[src/rtl/pwm_ctrl.sv]
// PWM bank with shared prescaled timebase and boundary-synchronised shadow registers.
// Optional read path enabled by defining PWM_CTRL_READBACK_EN.
module pwm_ctrl #(
    parameter int          CHANNELS       = 4,
    parameter logic [15:0] PRESCALE_RESET = 16'd46874
) (
    input  logic                clk_in,
    input  logic                rst_n_in,
    input  logic                wr_valid,
    output logic                wr_ready,
    input  logic [7:0]          wr_addr,
    input  logic [7:0]          wr_data,
    input  logic                rd_en,
    input  logic [7:0]          rd_addr,
    output logic [7:0]          rd_data,
    output logic                rd_valid,
    output logic [CHANNELS-1:0] pwm_out,
    output logic                period_start
);

    localparam logic [7:0] ADDR_CTRL   = 8'h00;
    localparam logic [7:0] ADDR_PRE_LO = 8'h01;
    localparam logic [7:0] ADDR_PRE_HI = 8'h02;
    localparam logic [7:0] ADDR_DUTY   = 8'h10;

    logic                en_q, en_d;
    logic [7:0]          hold_q, hold_d;
    logic [15:0]         pre_shadow_q, pre_shadow_d;
    logic [15:0]         pre_active_q, pre_active_d;
    logic [15:0]         pre_cnt_q, pre_cnt_d;
    logic [7:0]          per_cnt_q, per_cnt_d;
    logic [7:0]          duty_shadow_q [CHANNELS];
    logic [7:0]          duty_shadow_d [CHANNELS];
    logic [7:0]          duty_active_q [CHANNELS];
    logic [7:0]          duty_active_d [CHANNELS];
    logic [CHANNELS-1:0] pwm_q, pwm_d;
    logic                pstart_q;

    logic tick, boundary, wr_fire;

    assign tick     = en_q && (pre_cnt_q == pre_active_q);
    assign boundary = tick && (per_cnt_q == 8'hFF);
    assign wr_ready = !boundary;
    assign wr_fire  = wr_valid && wr_ready;

    always_comb begin
        en_d          = en_q;
        hold_d        = hold_q;
        pre_shadow_d  = pre_shadow_q;
        duty_shadow_d = duty_shadow_q;
        if (wr_fire) begin
            unique case (1'b1)
                (wr_addr == ADDR_CTRL):   en_d = wr_data[0];
                (wr_addr == ADDR_PRE_LO): hold_d = wr_data;
                (wr_addr == ADDR_PRE_HI): pre_shadow_d = {wr_data, hold_q};
                default: ;
            endcase
            for (int ch = 0; ch < CHANNELS; ch++)
                if (wr_addr == ADDR_DUTY + 8'(ch)) duty_shadow_d[ch] = wr_data;
        end
    end

    always_comb begin
        pre_active_d  = pre_active_q;
        duty_active_d = duty_active_q;
        pre_cnt_d     = pre_cnt_q;
        per_cnt_d     = per_cnt_q;
        if (!en_q || boundary) begin
            pre_active_d  = pre_shadow_q;
            duty_active_d = duty_shadow_q;
        end
        if (!en_d) begin
            pre_cnt_d = '0;
            per_cnt_d = '0;
        end else if (tick) begin
            pre_cnt_d = '0;
            per_cnt_d = per_cnt_q + 8'd1;
        end else if (en_q) begin
            pre_cnt_d = pre_cnt_q + 16'd1;
        end
        // Built from next state so pwm_out lines up with the period_start pulse
        for (int ch = 0; ch < CHANNELS; ch++)
            pwm_d[ch] = en_d && (per_cnt_d < duty_active_d[ch]);
    end

    always_ff @(posedge clk_in or negedge rst_n_in) begin
        if (!rst_n_in) begin
            en_q          <= 1'b0;
            hold_q        <= '0;
            pre_shadow_q  <= PRESCALE_RESET;
            pre_active_q  <= PRESCALE_RESET;
            pre_cnt_q     <= '0;
            per_cnt_q     <= '0;
            duty_shadow_q <= '{default: '0};
            duty_active_q <= '{default: '0};
            pwm_q         <= '0;
            pstart_q      <= 1'b0;
        end else begin
            en_q          <= en_d;
            hold_q        <= hold_d;
            pre_shadow_q  <= pre_shadow_d;
            pre_active_q  <= pre_active_d;
            pre_cnt_q     <= pre_cnt_d;
            per_cnt_q     <= per_cnt_d;
            duty_shadow_q <= duty_shadow_d;
            duty_active_q <= duty_active_d;
            pwm_q         <= pwm_d;
            pstart_q      <= boundary;
        end
    end

    assign pwm_out      = pwm_q;
    assign period_start = pstart_q;

`ifdef PWM_CTRL_READBACK_EN
    logic [7:0] rd_data_q, rd_data_d;
    logic       rd_valid_q;

    always_comb begin
        rd_data_d = '0;
        unique case (1'b1)
            (rd_addr == ADDR_CTRL):   rd_data_d = {7'd0, en_q};
            (rd_addr == ADDR_PRE_LO): rd_data_d = pre_shadow_q[7:0];
            (rd_addr == ADDR_PRE_HI): rd_data_d = pre_shadow_q[15:8];
            default: ;
        endcase
        for (int ch = 0; ch < CHANNELS; ch++)
            if (rd_addr == ADDR_DUTY + 8'(ch)) rd_data_d = duty_shadow_q[ch];
    end

    always_ff @(posedge clk_in or negedge rst_n_in) begin
        if (!rst_n_in) begin
            rd_data_q  <= '0;
            rd_valid_q <= 1'b0;
        end else begin
            rd_valid_q <= rd_en;
            if (rd_en) rd_data_q <= rd_data_d;
        end
    end

    assign rd_data  = rd_data_q;
    assign rd_valid = rd_valid_q;
`else
    logic unused_rd;
    assign unused_rd = ^{rd_en, rd_addr};
    assign rd_data   = '0;
    assign rd_valid  = 1'b0;
`endif

endmodule

[config.mk]
export PLATFORM = ihp-sg13g2
export DESIGN_NAME = pwm_ctrl
export DESIGN_NICKNAME = d
export VERILOG_FILES = /design/src/rtl/pwm_ctrl.sv
export SDC_FILE = /design/constraint.sdc
export NUM_CORES = 1
export LEC_CHECK = 0
export BUFFER_PORTS_ARGS = -buffer_cell sg13g2_buf_2
export CAP_MARGIN = 0
export CORE_MARGIN = 30
export CORE_UTILIZATION = 55
export DETAILED_ROUTE_END_ITERATION = 8
export GPL_TIMING_DRIVEN = 0
export HOLD_SLACK_MARGIN = 0.12
export PLACE_DENSITY = 0.76
export SYNTH_ARGS = -nofsm -noshare
export SYNTH_HDL_FRONTEND = slang
export SYNTH_SLANG_ARGS = --single-unit
export TNS_END_PERCENT = 5
[constraint.sdc]
create_clock -name clk_in -period 2.35 [get_ports clk_in]
set_input_delay 0.1175 -clock clk_in [delete_from_list [all_inputs] [get_ports clk_in]]
set_output_delay 0.1175 -clock clk_in [all_outputs]
set_load 0.05 [all_outputs]
==> reports/summary.txt, run 1 <==
post-synthesis register bit count = 134
# Taps = 0
vias = 4965
CTS Buffer Depth = 3
DR WL Metal4 = 989 um
combinational family with the most area after synthesis = multiplexers
Hold Path Depth = 5
sequential fraction of the synthesis area = 55.4%
share of cells above drive strength 1 = 18.9%
most frequent cells in the layout = dfrbpq_1, mux2_1, buf_1, nor2_1, buf_8
Hold Crit Class = primary input to register
first-pass GRT wire length = 36400 um
routed vias/inst = 6.80
max-fanout violation count = 1
Crit. End Element = register
fin worst setup slack = 144 ps
simple-gate share of the synthesized area = 13.6%
Arrival @ worst endpoint = 2450 ps
crit-path most repeated cell = buf_8
number of diodes = 0
grt ovf = 0
Die ar. = 0.0428 mm2
core footprint = 0.0210 mm2
placed insts = 650
commonest non-fill, non-tap cell in the layout = dfrbpq_1
yosys warns = 1
actual slew at the worst max-slew pin = 338 ps
Psw = 1.32 mW
Worst-path clk slew = 30 ps
ys flop type = dfrbpq_1
Combinational Power Share = 9.4%
latest clock arrival within the worst-skew pair = 370 ps
total wire length = 23700 um
Worst Path Max Fanout = 8
worst path cell trace = buf_2 -> buf_2 -> and4_1 -> nand4_1 -> buf_1 -> o21ai_1 -> mux2_1 -> buf_8 -> buf_8 -> inv_4 -> buf_8 -> a221oi_1 -> nand2b_2 -> o21ai_1 -> nand4_1 -> a21o_1
post-route design area = 0.0144 mm2
relative slew slack = 86.5%
GRT Total Usage = 7.50%
HP Start = wr_addr[0]
skew final = 10.6 ps
PD cells = 487 mW/mm2
Die Wd = 207 um
crit path launch = en_q$_DFF_PN0_
dpl cell area = 0.0124 mm2
net switching share of the total power = 18.8%
xor and xnor area share after synthesis = 4.53%
DR WL Metal3 = 10500 um
routability cong. = 0.512
CP max-delay cell = mux2_1
final std cells w/o fill = 730
row count = 38
violated checks = fanout limit
max-slew violation count = 0
reg2reg start = en_q$_DFF_PN0_
Fin. Hold Viols = 0
syn avg cell area = 20.5 um2
R2R cell count = 16
Internal Pwr Total = 5.67 mW
Worst Path Required = 2600 ps
pre-CTS setup slack = -663 ps
Lkg Pwr = 540 nW
CTS sink count = 134
synthesized area = 0.0119 mm2
status = finished with violations
Area Overhead vs Synth = 21.2%
fin nets = 754
Flop pwr share = 49.6%
Hold WS = 176 ps
clk root buf = buf_8
critical path class = register to register
TritonCTS buffer count = 49
compound-gate portion of the synthesized area = 6.76%
number of global-route vias before repair = 5074
RSZ-0062 raised after global routing = true
DRT iter0 DRCs = 228
Clock Power Share = 41.0%
fin crit share = 93.9%
Tmin final = 2210 ps
largest net degree at the start of global routing = 17
Max-Cap Viols = 0
Syn Inst Count = 578
crit-path max cell delay = 200 ps
# setup viols final = 0
Metal2 WL = 12200 um
IO buf count = 24
TritonCTS clock tree = built
Routed wire per std cell = 32.5 um
crit start category = register
VDD IR max = 0.00574 V
H-tree Lvls = 5
Post-DP HPWL = 17000 um
Post-DRT Antenna Nets = 0
Initial DRT Pass Iterations = 4
distinct cell type count after synthesis = 38
DRC = 0
initial antenna violation count = 0
Starting Density = 56.4%
multiplexer share of the synthesized area = 15.0%
Max Fclk = 453 MHz
Top Ports = 43
chip height = 207 um
power groups by stage:
stage               Sequential [mW]  Clock, mW  Combinational [mW]
floorplan                      3.47          0               0.415
global placement               3.48          0               0.566
detailed placement             3.48          0               0.609
CTS                            3.46       2.87               0.627
global route                   3.48       2.98               0.714
finish                         3.46       2.86               0.660
kinds of logic (layout without fill, tap and decap cells):
group	after synthesis	after routing
xor gates and xnor gates	37	37
AOI/OAI and AO/OA	77	77
DFF	134	134
muxes	97	97
other	1	9
and+or+nand+nor	178	178
buffers and inverters	54	198
per-layer routing:
metal | GRT usage (%) | vias to the layer above | part of all wire [%]
Metal1 | - | 2422 | -
Metal2 | 18.2 | 2372 | 51
Metal3 | 12.1 | 171 | 44
Metal4 | 0.351 | 0 | 4.2
Metal5 | 0 | - | 0
path summary, 6_finish.rpt:
path / slack, ps / endpoint
worst max-delay path: 140 / pwm_out[1]$_DFF_PN0_
max in group asynchronous: 1170 / per_cnt_q[4]$_DFF_PN0_
worst max register to register: 140 / pwm_out[1]$_DFF_PN0_
worst min register to register: 270 / pre_shadow_q[1]$_DFFE_PN1P_
worst min-delay path: 180 / pre_cnt_q[0]$_DFFE_PN0P_
min in group asynchronous: 470 / pre_shadow_q[9]$_DFFE_PN1P_
cells in the mapped netlist (all sizes together), types with 8 or more instances:
library cell,instances,area (um2)
nand3,14,127
o21ai,39,354
or2,8,72.6
nor2,49,356
a21oi,11,111
a22oi,13,141
xor2,21,305
dfrbpq,134,6560
nor3,9,88.9
nand4,15,163
a221oi,9,131
inv,19,112
buf,35,437
xnor2,16,232
and2,17,154
mux2,97,1780
nand2,38,279
per-stage QoR:
stage               total power [mW]  utilization [%]  setup TNS, ps
floorplan                       3.89                -              0
global route                    7.17             68.3              0
detailed placement              4.09             59.1         -13890
global placement                4.05             57.7              0
finish                          6.99             68.3              0
CTS                             6.95             67.5              0
sequential cells by signal (all words and copies together), names as in the netlist:
signal / count
en_q: 1
period_start: 1
duty_active_q: 32
pwm_out: 4
hold_q: 8
pre_cnt_q: 16
duty_shadow_q: 32
pre_active_q: 16
per_cnt_q: 8
pre_shadow_q: 16
critical path: cells and delay by family (launching register included):
family / cells / cell delay, ps
buffers and inverters: 7 / 620
and+or+nand+nor: 4 / 670
AOI/OAI and AO/OA: 4 / 430
DFF: 1 / 160
muxes: 1 / 200
cell type report:
| cell class | count | area [um2] |
|---|---|---|
| Timing Repair Buffer | 89 | 880 |
| Clock buffer | 49 | 1500 |
| Clock inverter | 6 | 32.7 |
| Buffer | 35 | 437 |
| Sequential cell | 134 | 6580 |
| Fill cell | 895 | 6670 |
| Multi-Input combinational cell | 389 | 4750 |
| Tie cell | 9 | 65.3 |
| Inverter | 19 | 112 |
timing repair:
action,in CTS,in global routing
hold buffers,10,0
pin swaps,3,19
setup endpoints to repair,39,38
setup buffers,5,10
endpoints found under the hold margin,50,0
resized for setup,13,24
No activity file was read; power rests on OpenSTA's default activity.
==> inputs of run 2 (changes only) <==
Settings changed: RECOVER_POWER from default to 25.
==> reports/summary.txt, run 2 (synthesized netlist as in run 1, its figures left out) <==
status = finished with violations
violated checks = fanout limit
most frequent cells in the layout = dfrbpq_1, mux2_1, buf_1, nor2_1, buf_8
Post-DP HPWL = 17000 um
IO buf count = 24
initial antenna violation count = 0
RSZ-0062 raised after global routing = true
Starting Density = 56.4%
first-pass GRT wire length = 36400 um
Fin. Hold Viols = 0
grt ovf = 0
# Taps = 0
Die ar. = 0.0428 mm2
share of cells above drive strength 1 = 18.1%
TritonCTS clock tree = built
Arrival @ worst endpoint = 2460 ps
Crit. End Element = register
vias = 4933
# setup viols final = 0
TritonCTS buffer count = 49
DR WL Metal3 = 10500 um
max-fanout violation count = 1
Hold WS = 172 ps
number of global-route vias before repair = 5074
fin crit share = 93.9%
Tmin final = 2210 ps
Worst-path clk slew = 30 ps
Hold Path Depth = 5
actual slew at the worst max-slew pin = 346 ps
Top Ports = 43
GRT Max-Usage Layer = Metal2
Area Overhead vs Synth = 21.1%
final std cells w/o fill = 730
Layout Utilization = 68.2%
fin nets = 754
FILL cells = 897
critical path class = register to register
relative slew slack = 86.2%
DRT iter0 DRCs = 234
Worst Path Max Fanout = 8
Metal2 usage in global routing = 18.2%
Metal2 WL = 12100 um
HP Start = wr_addr[0]
Metal4 GRT Util = 0.351%
Max-Cap Viols = 0
area occupied by multi-input gates = 0.00475 mm2
CTS Buffer Depth = 3
Max Fclk = 453 MHz
row count = 38
largest net degree at the start of global routing = 17
Hold Crit Class = primary input to register
Initial DRT Pass Iterations = 4
chip height = 207 um
VDD IR max = 0.00571 V
total wire length = 23700 um
latest clock arrival within the worst-skew pair = 370 ps
Register Area = 0.00658 mm2
routed vias/inst = 6.76
CTS sink count = 134
R2R cell count = 16
Routed wire per std cell = 32.4 um
biggest regs = duty_active_q (32), duty_shadow_q (32)
Lkg Pwr = 540 nW
number of diodes = 0
Metal3 GRT Util = 12.1%
clk root buf = buf_8
crit start category = register
PD cells = 487 mW/mm2
placed insts = 650
skew final = 12.0 ps
DR WL Metal4 = 1050 um
H-tree Lvls = 5
Post-DRT Antenna Nets = 0
hold endpoint = pre_cnt_q[0]$_DFFE_PN0P_
Die Wd = 207 um
Worst Path Required = 2600 ps
reg2reg start = en_q$_DFF_PN0_
worst reg2reg setup slack = 140 ps
DRC = 0
GRT Total Usage = 7.50%
core footprint = 0.0210 mm2
reg-to-reg critical path endpoint = pwm_out[1]$_DFF_PN0_
max-slew violation count = 0
routability cong. = 0.512
commonest non-fill, non-tap cell in the layout = dfrbpq_1
-- run 2: cell types whose count changed in the layout (fill, tap and decap cells not counted) --
cell   delta
buf_1     +6
buf_2     -6
-- run 2: power by group --
part | total (mW) | switching, mW | internal [mW]
logic | 0.656 | 0.364 | 0.292
clock network | 2.86 | 0.839 | 2.02
registers | 3.46 | 0.109 | 3.35
-- run 2: timing repair --
item,CTS,global route
setup buffers,5,10
gates resized for setup,13,24
hold buffers,10,0
pin swaps,3,19
setup endpoints to repair,39,38
hold endpoints to repair,50,0
-- run 2: routing by layer --
layer	part of all wire (%)	up-vias
Metal5	0.25	-
Metal4	4.4	4
Metal3	44	169
Metal2	51	2340
Metal1	-	2420
-- run 2: area by class of cell --
| type | count | share of cell area, % |
|---|---|---|
| plain buffers | 35 | 3.05 |
| clock buffers | 49 | 10.5 |
| clock inverters | 6 | 0.228 |
| inverters | 19 | 0.784 |
| multi-input cells | 389 | 33.1 |
| flip-flops and latches | 134 | 45.8 |
| tie cells | 9 | 0.455 |
| repair buffers | 89 | 6.06 |
-- run 2: worst max path at each step --
stage	startpoint	to	slack (ps)	cells past startpoint
after floorplan	pre_cnt_q[3]$_DFFE_PN0P_	pwm_out[0]$_DFF_PN0_	580	12
after global placement	pre_cnt_q[10]$_DFFE_PN0P_	pwm_out[0]$_DFF_PN0_	310	11
after detailed placement	en_q$_DFF_PN0_	duty_active_q[24]$_DFF_PN0_	-660	15
after CTS	pre_cnt_q[10]$_DFFE_PN0P_	duty_active_q[25]$_DFF_PN0_	3	14
after global routing	pre_cnt_q[10]$_DFFE_PN0P_	pwm_out[1]$_DFF_PN0_	3	12
final	en_q$_DFF_PN0_	pwm_out[1]$_DFF_PN0_	140	16
-- run 2: worst max-delay path, stage by stage, from the launching register on --
cell	delay, ps
dfrbpq_1	160
buf_2	80
buf_2	140
and4_1	190
nand4_1	150
buf_1	110
o21ai_1	100
mux2_1	190
buf_8	90
buf_8	90
inv_4	30
buf_8	80
a221oi_1	70
nand2b_2	150
o21ai_1	110
nand4_1	190
a21o_1	150
-- run 2: stage by stage --
step,TNS [ps],power [mW],area [um2],setup slack (ps)
finish,0,6.98,14300,144
global route,0,7.17,14300,3.17
CTS,0,6.95,14200,3.20
detailed placement,-13890,4.09,12400,-663
global placement,0,4.05,12100,312
floorplan,0,3.89,11900,581
==> inputs of run 3 (changes only) <==
Settings changed: CORE_UTILIZATION 55 to 50, PLACE_DENSITY 0.76 to 0.7, RECOVER_POWER 25 to 50.
==> reports/summary.txt, run 3 (synthesized netlist as in run 1, its figures left out) <==
max-slew violation count = 0
PD cells = 485 mW/mm2
latest clock arrival within the worst-skew pair = 370 ps
DRT iter0 DRCs = 257
crit-path max cell delay = 230 ps
Initial DRT Pass Iterations = 5
clk root buf = buf_8
final std cells w/o fill = 732
CTS sink count = 134
Hold Crit Class = primary input to register
biggest regs = duty_active_q (32), duty_shadow_q (32)
CTS Buffer Depth = 3
Worst-path clk slew = 30 ps
routed vias/inst = 6.59
commonest non-fill, non-tap cell in the layout = dfrbpq_1
fin nets = 756
Post-DP HPWL = 17200 um
relative slew slack = 87.2%
total wire length = 23300 um
Starting Density = 51.0%
TritonCTS buffer count = 49
crit start category = register
Area Overhead vs Synth = 21.0%
status = finished with violations
TritonCTS clock tree = built
critical path's top delay family = buffers and inverters
fin crit share = 94.1%
largest net degree at the start of global routing = 17
Lkg Pwr = 678 nW
Die ar. = 0.0458 mm2
vias = 4823
Top Ports = 43
crit-path most repeated cell = buf_1
Fin. Hold Viols = 0
routability cong. = 0.480
initial antenna violation count = 0
DR WL Metal4 = 933 um
# Taps = 0
Hold WS = 136 ps
RSZ-0062 raised after global routing = false
setup TNS = 0 ps
critical path class = register to register
H-tree Lvls = 5
Worst Path Required = 2590 ps
number of diodes = 0
DR WL Metal3 = 10500 um
worst path cell trace = and4_1 -> and2_1 -> nand4_1 -> buf_2 -> buf_1 -> buf_1 -> buf_1 -> buf_1 -> buf_1 -> buf_1 -> nor2_1 -> inv_2 -> and2_1 -> nand3b_1 -> buf_2 -> buf_2 -> buf_2 -> mux2_1
fin worst setup slack = 139 ps
first-pass GRT wire length = 35300 um
Post-DRT Antenna Nets = 0
actual slew at the worst max-slew pin = 321 ps
most frequent cells in the layout = dfrbpq_1, mux2_1, buf_1, nor2_1, o21ai_1
Max-Cap Viols = 0
Tmin final = 2210 ps
chip height = 214 um
DRC = 0
grt ovf = 0
crit path buf inv count = 11
VDD IR max = 0.00506 V
Routed wire per std cell = 31.9 um
CP max-delay cell = dfrbpq_1
# setup viols final = 0
GRT Total Usage = 6.85%
Max Fclk = 452 MHz
number of global-route vias before repair = 4986
Worst Path Max Fanout = 8
row count = 40
skew final = 8.06 ps
share of cells above drive strength 1 = 18.2%
placed insts = 650
violated checks = fanout limit
core footprint = 0.0232 mm2
Crit. End Element = register
Die Wd = 214 um
Arrival @ worst endpoint = 2450 ps
max-fanout violation count = 1
Metal2 WL = 11900 um
pre-CTS setup slack = -717 ps
IO buf count = 24
## run 3: cell types whose count changed in the layout (fill, tap and decap cells not counted), sizes merged
cell,change
buf,+3
dlygate4sd3,-1
## run 3: what timing repair did
item,in CTS,in global routing
endpoints found under the setup margin,33,60
pin swaps,1,11
resized for setup,17,18
hold endpoints to repair,50,0
setup buffers,6,12
hold buffers,9,0
## run 3: worst reg2reg max path, stage delays in order, from the launching register on
cell and delay (ps):
dfrbpq_1 230, and4_1 210, and2_1 120, nand4_1 110
buf_2 110, buf_1 70, buf_1 60, buf_1 60
buf_1 60, buf_1 60, buf_1 60, nor2_1 120
inv_2 80, and2_1 100, nand3b_1 50, buf_2 140
buf_2 120, buf_2 140, mux2_1 180
## run 3: path summary, 6_finish.rpt
kind	startpoint	end	slack (ps)	cells past startpoint
min reg2reg	hold_q[1]$_DFFE_PN0P_	pre_shadow_q[1]$_DFFE_PN1P_	280	1
min	wr_addr[4]	pre_cnt_q[0]$_DFFE_PN0P_	140	5
max reg2reg	per_cnt_q[5]$_DFF_PN0_	pre_shadow_q[14]$_DFFE_PN0P_	140	18
max in group asynchronous	rst_n_in	duty_active_q[18]$_DFF_PN0_	1210	5
max	per_cnt_q[5]$_DFF_PN0_	pre_shadow_q[14]$_DFFE_PN0P_	140	18
min in group asynchronous	rst_n_in	pwm_out[3]$_DFF_PN0_	500	3
## run 3: power by group
part	internal, mW	total [mW]	switching (mW)
Clock	2.02	2.86	0.835
Combinational	0.288	0.642	0.354
Sequential	3.35	3.46	0.105
## run 3: routing by layer
layer   up-vias  GRT usage [%]  part of all wire [%]
Metal5        -              0                     0
Metal3      149           11.0                    45
Metal1     2418              -                     -
Metal4        0          0.231                   4.0
Metal2     2256           16.8                    51
## run 3: metrics by stage
stage	power (mW)	util, %	cell area, um2
6_report	6.96	61.8	14300
5_1_grt	7.15	61.8	14300
4_1_cts	6.96	61.1	14200
3_5_place_dp	4.09	53.5	12400
3_3_place_gp	4.05	52.2	12100
2_1_floorplan	3.89	-	11900
## run 3: cell type report
type	count	area, um2
inverter	19	114
clock inverter	6	32.7
fill	1076	8880
sequential	134	6570
tie	9	65.3
multi-input combinational	389	4740
clock buffer	49	1500
timing repair buffer	91	871
buffer	35	437
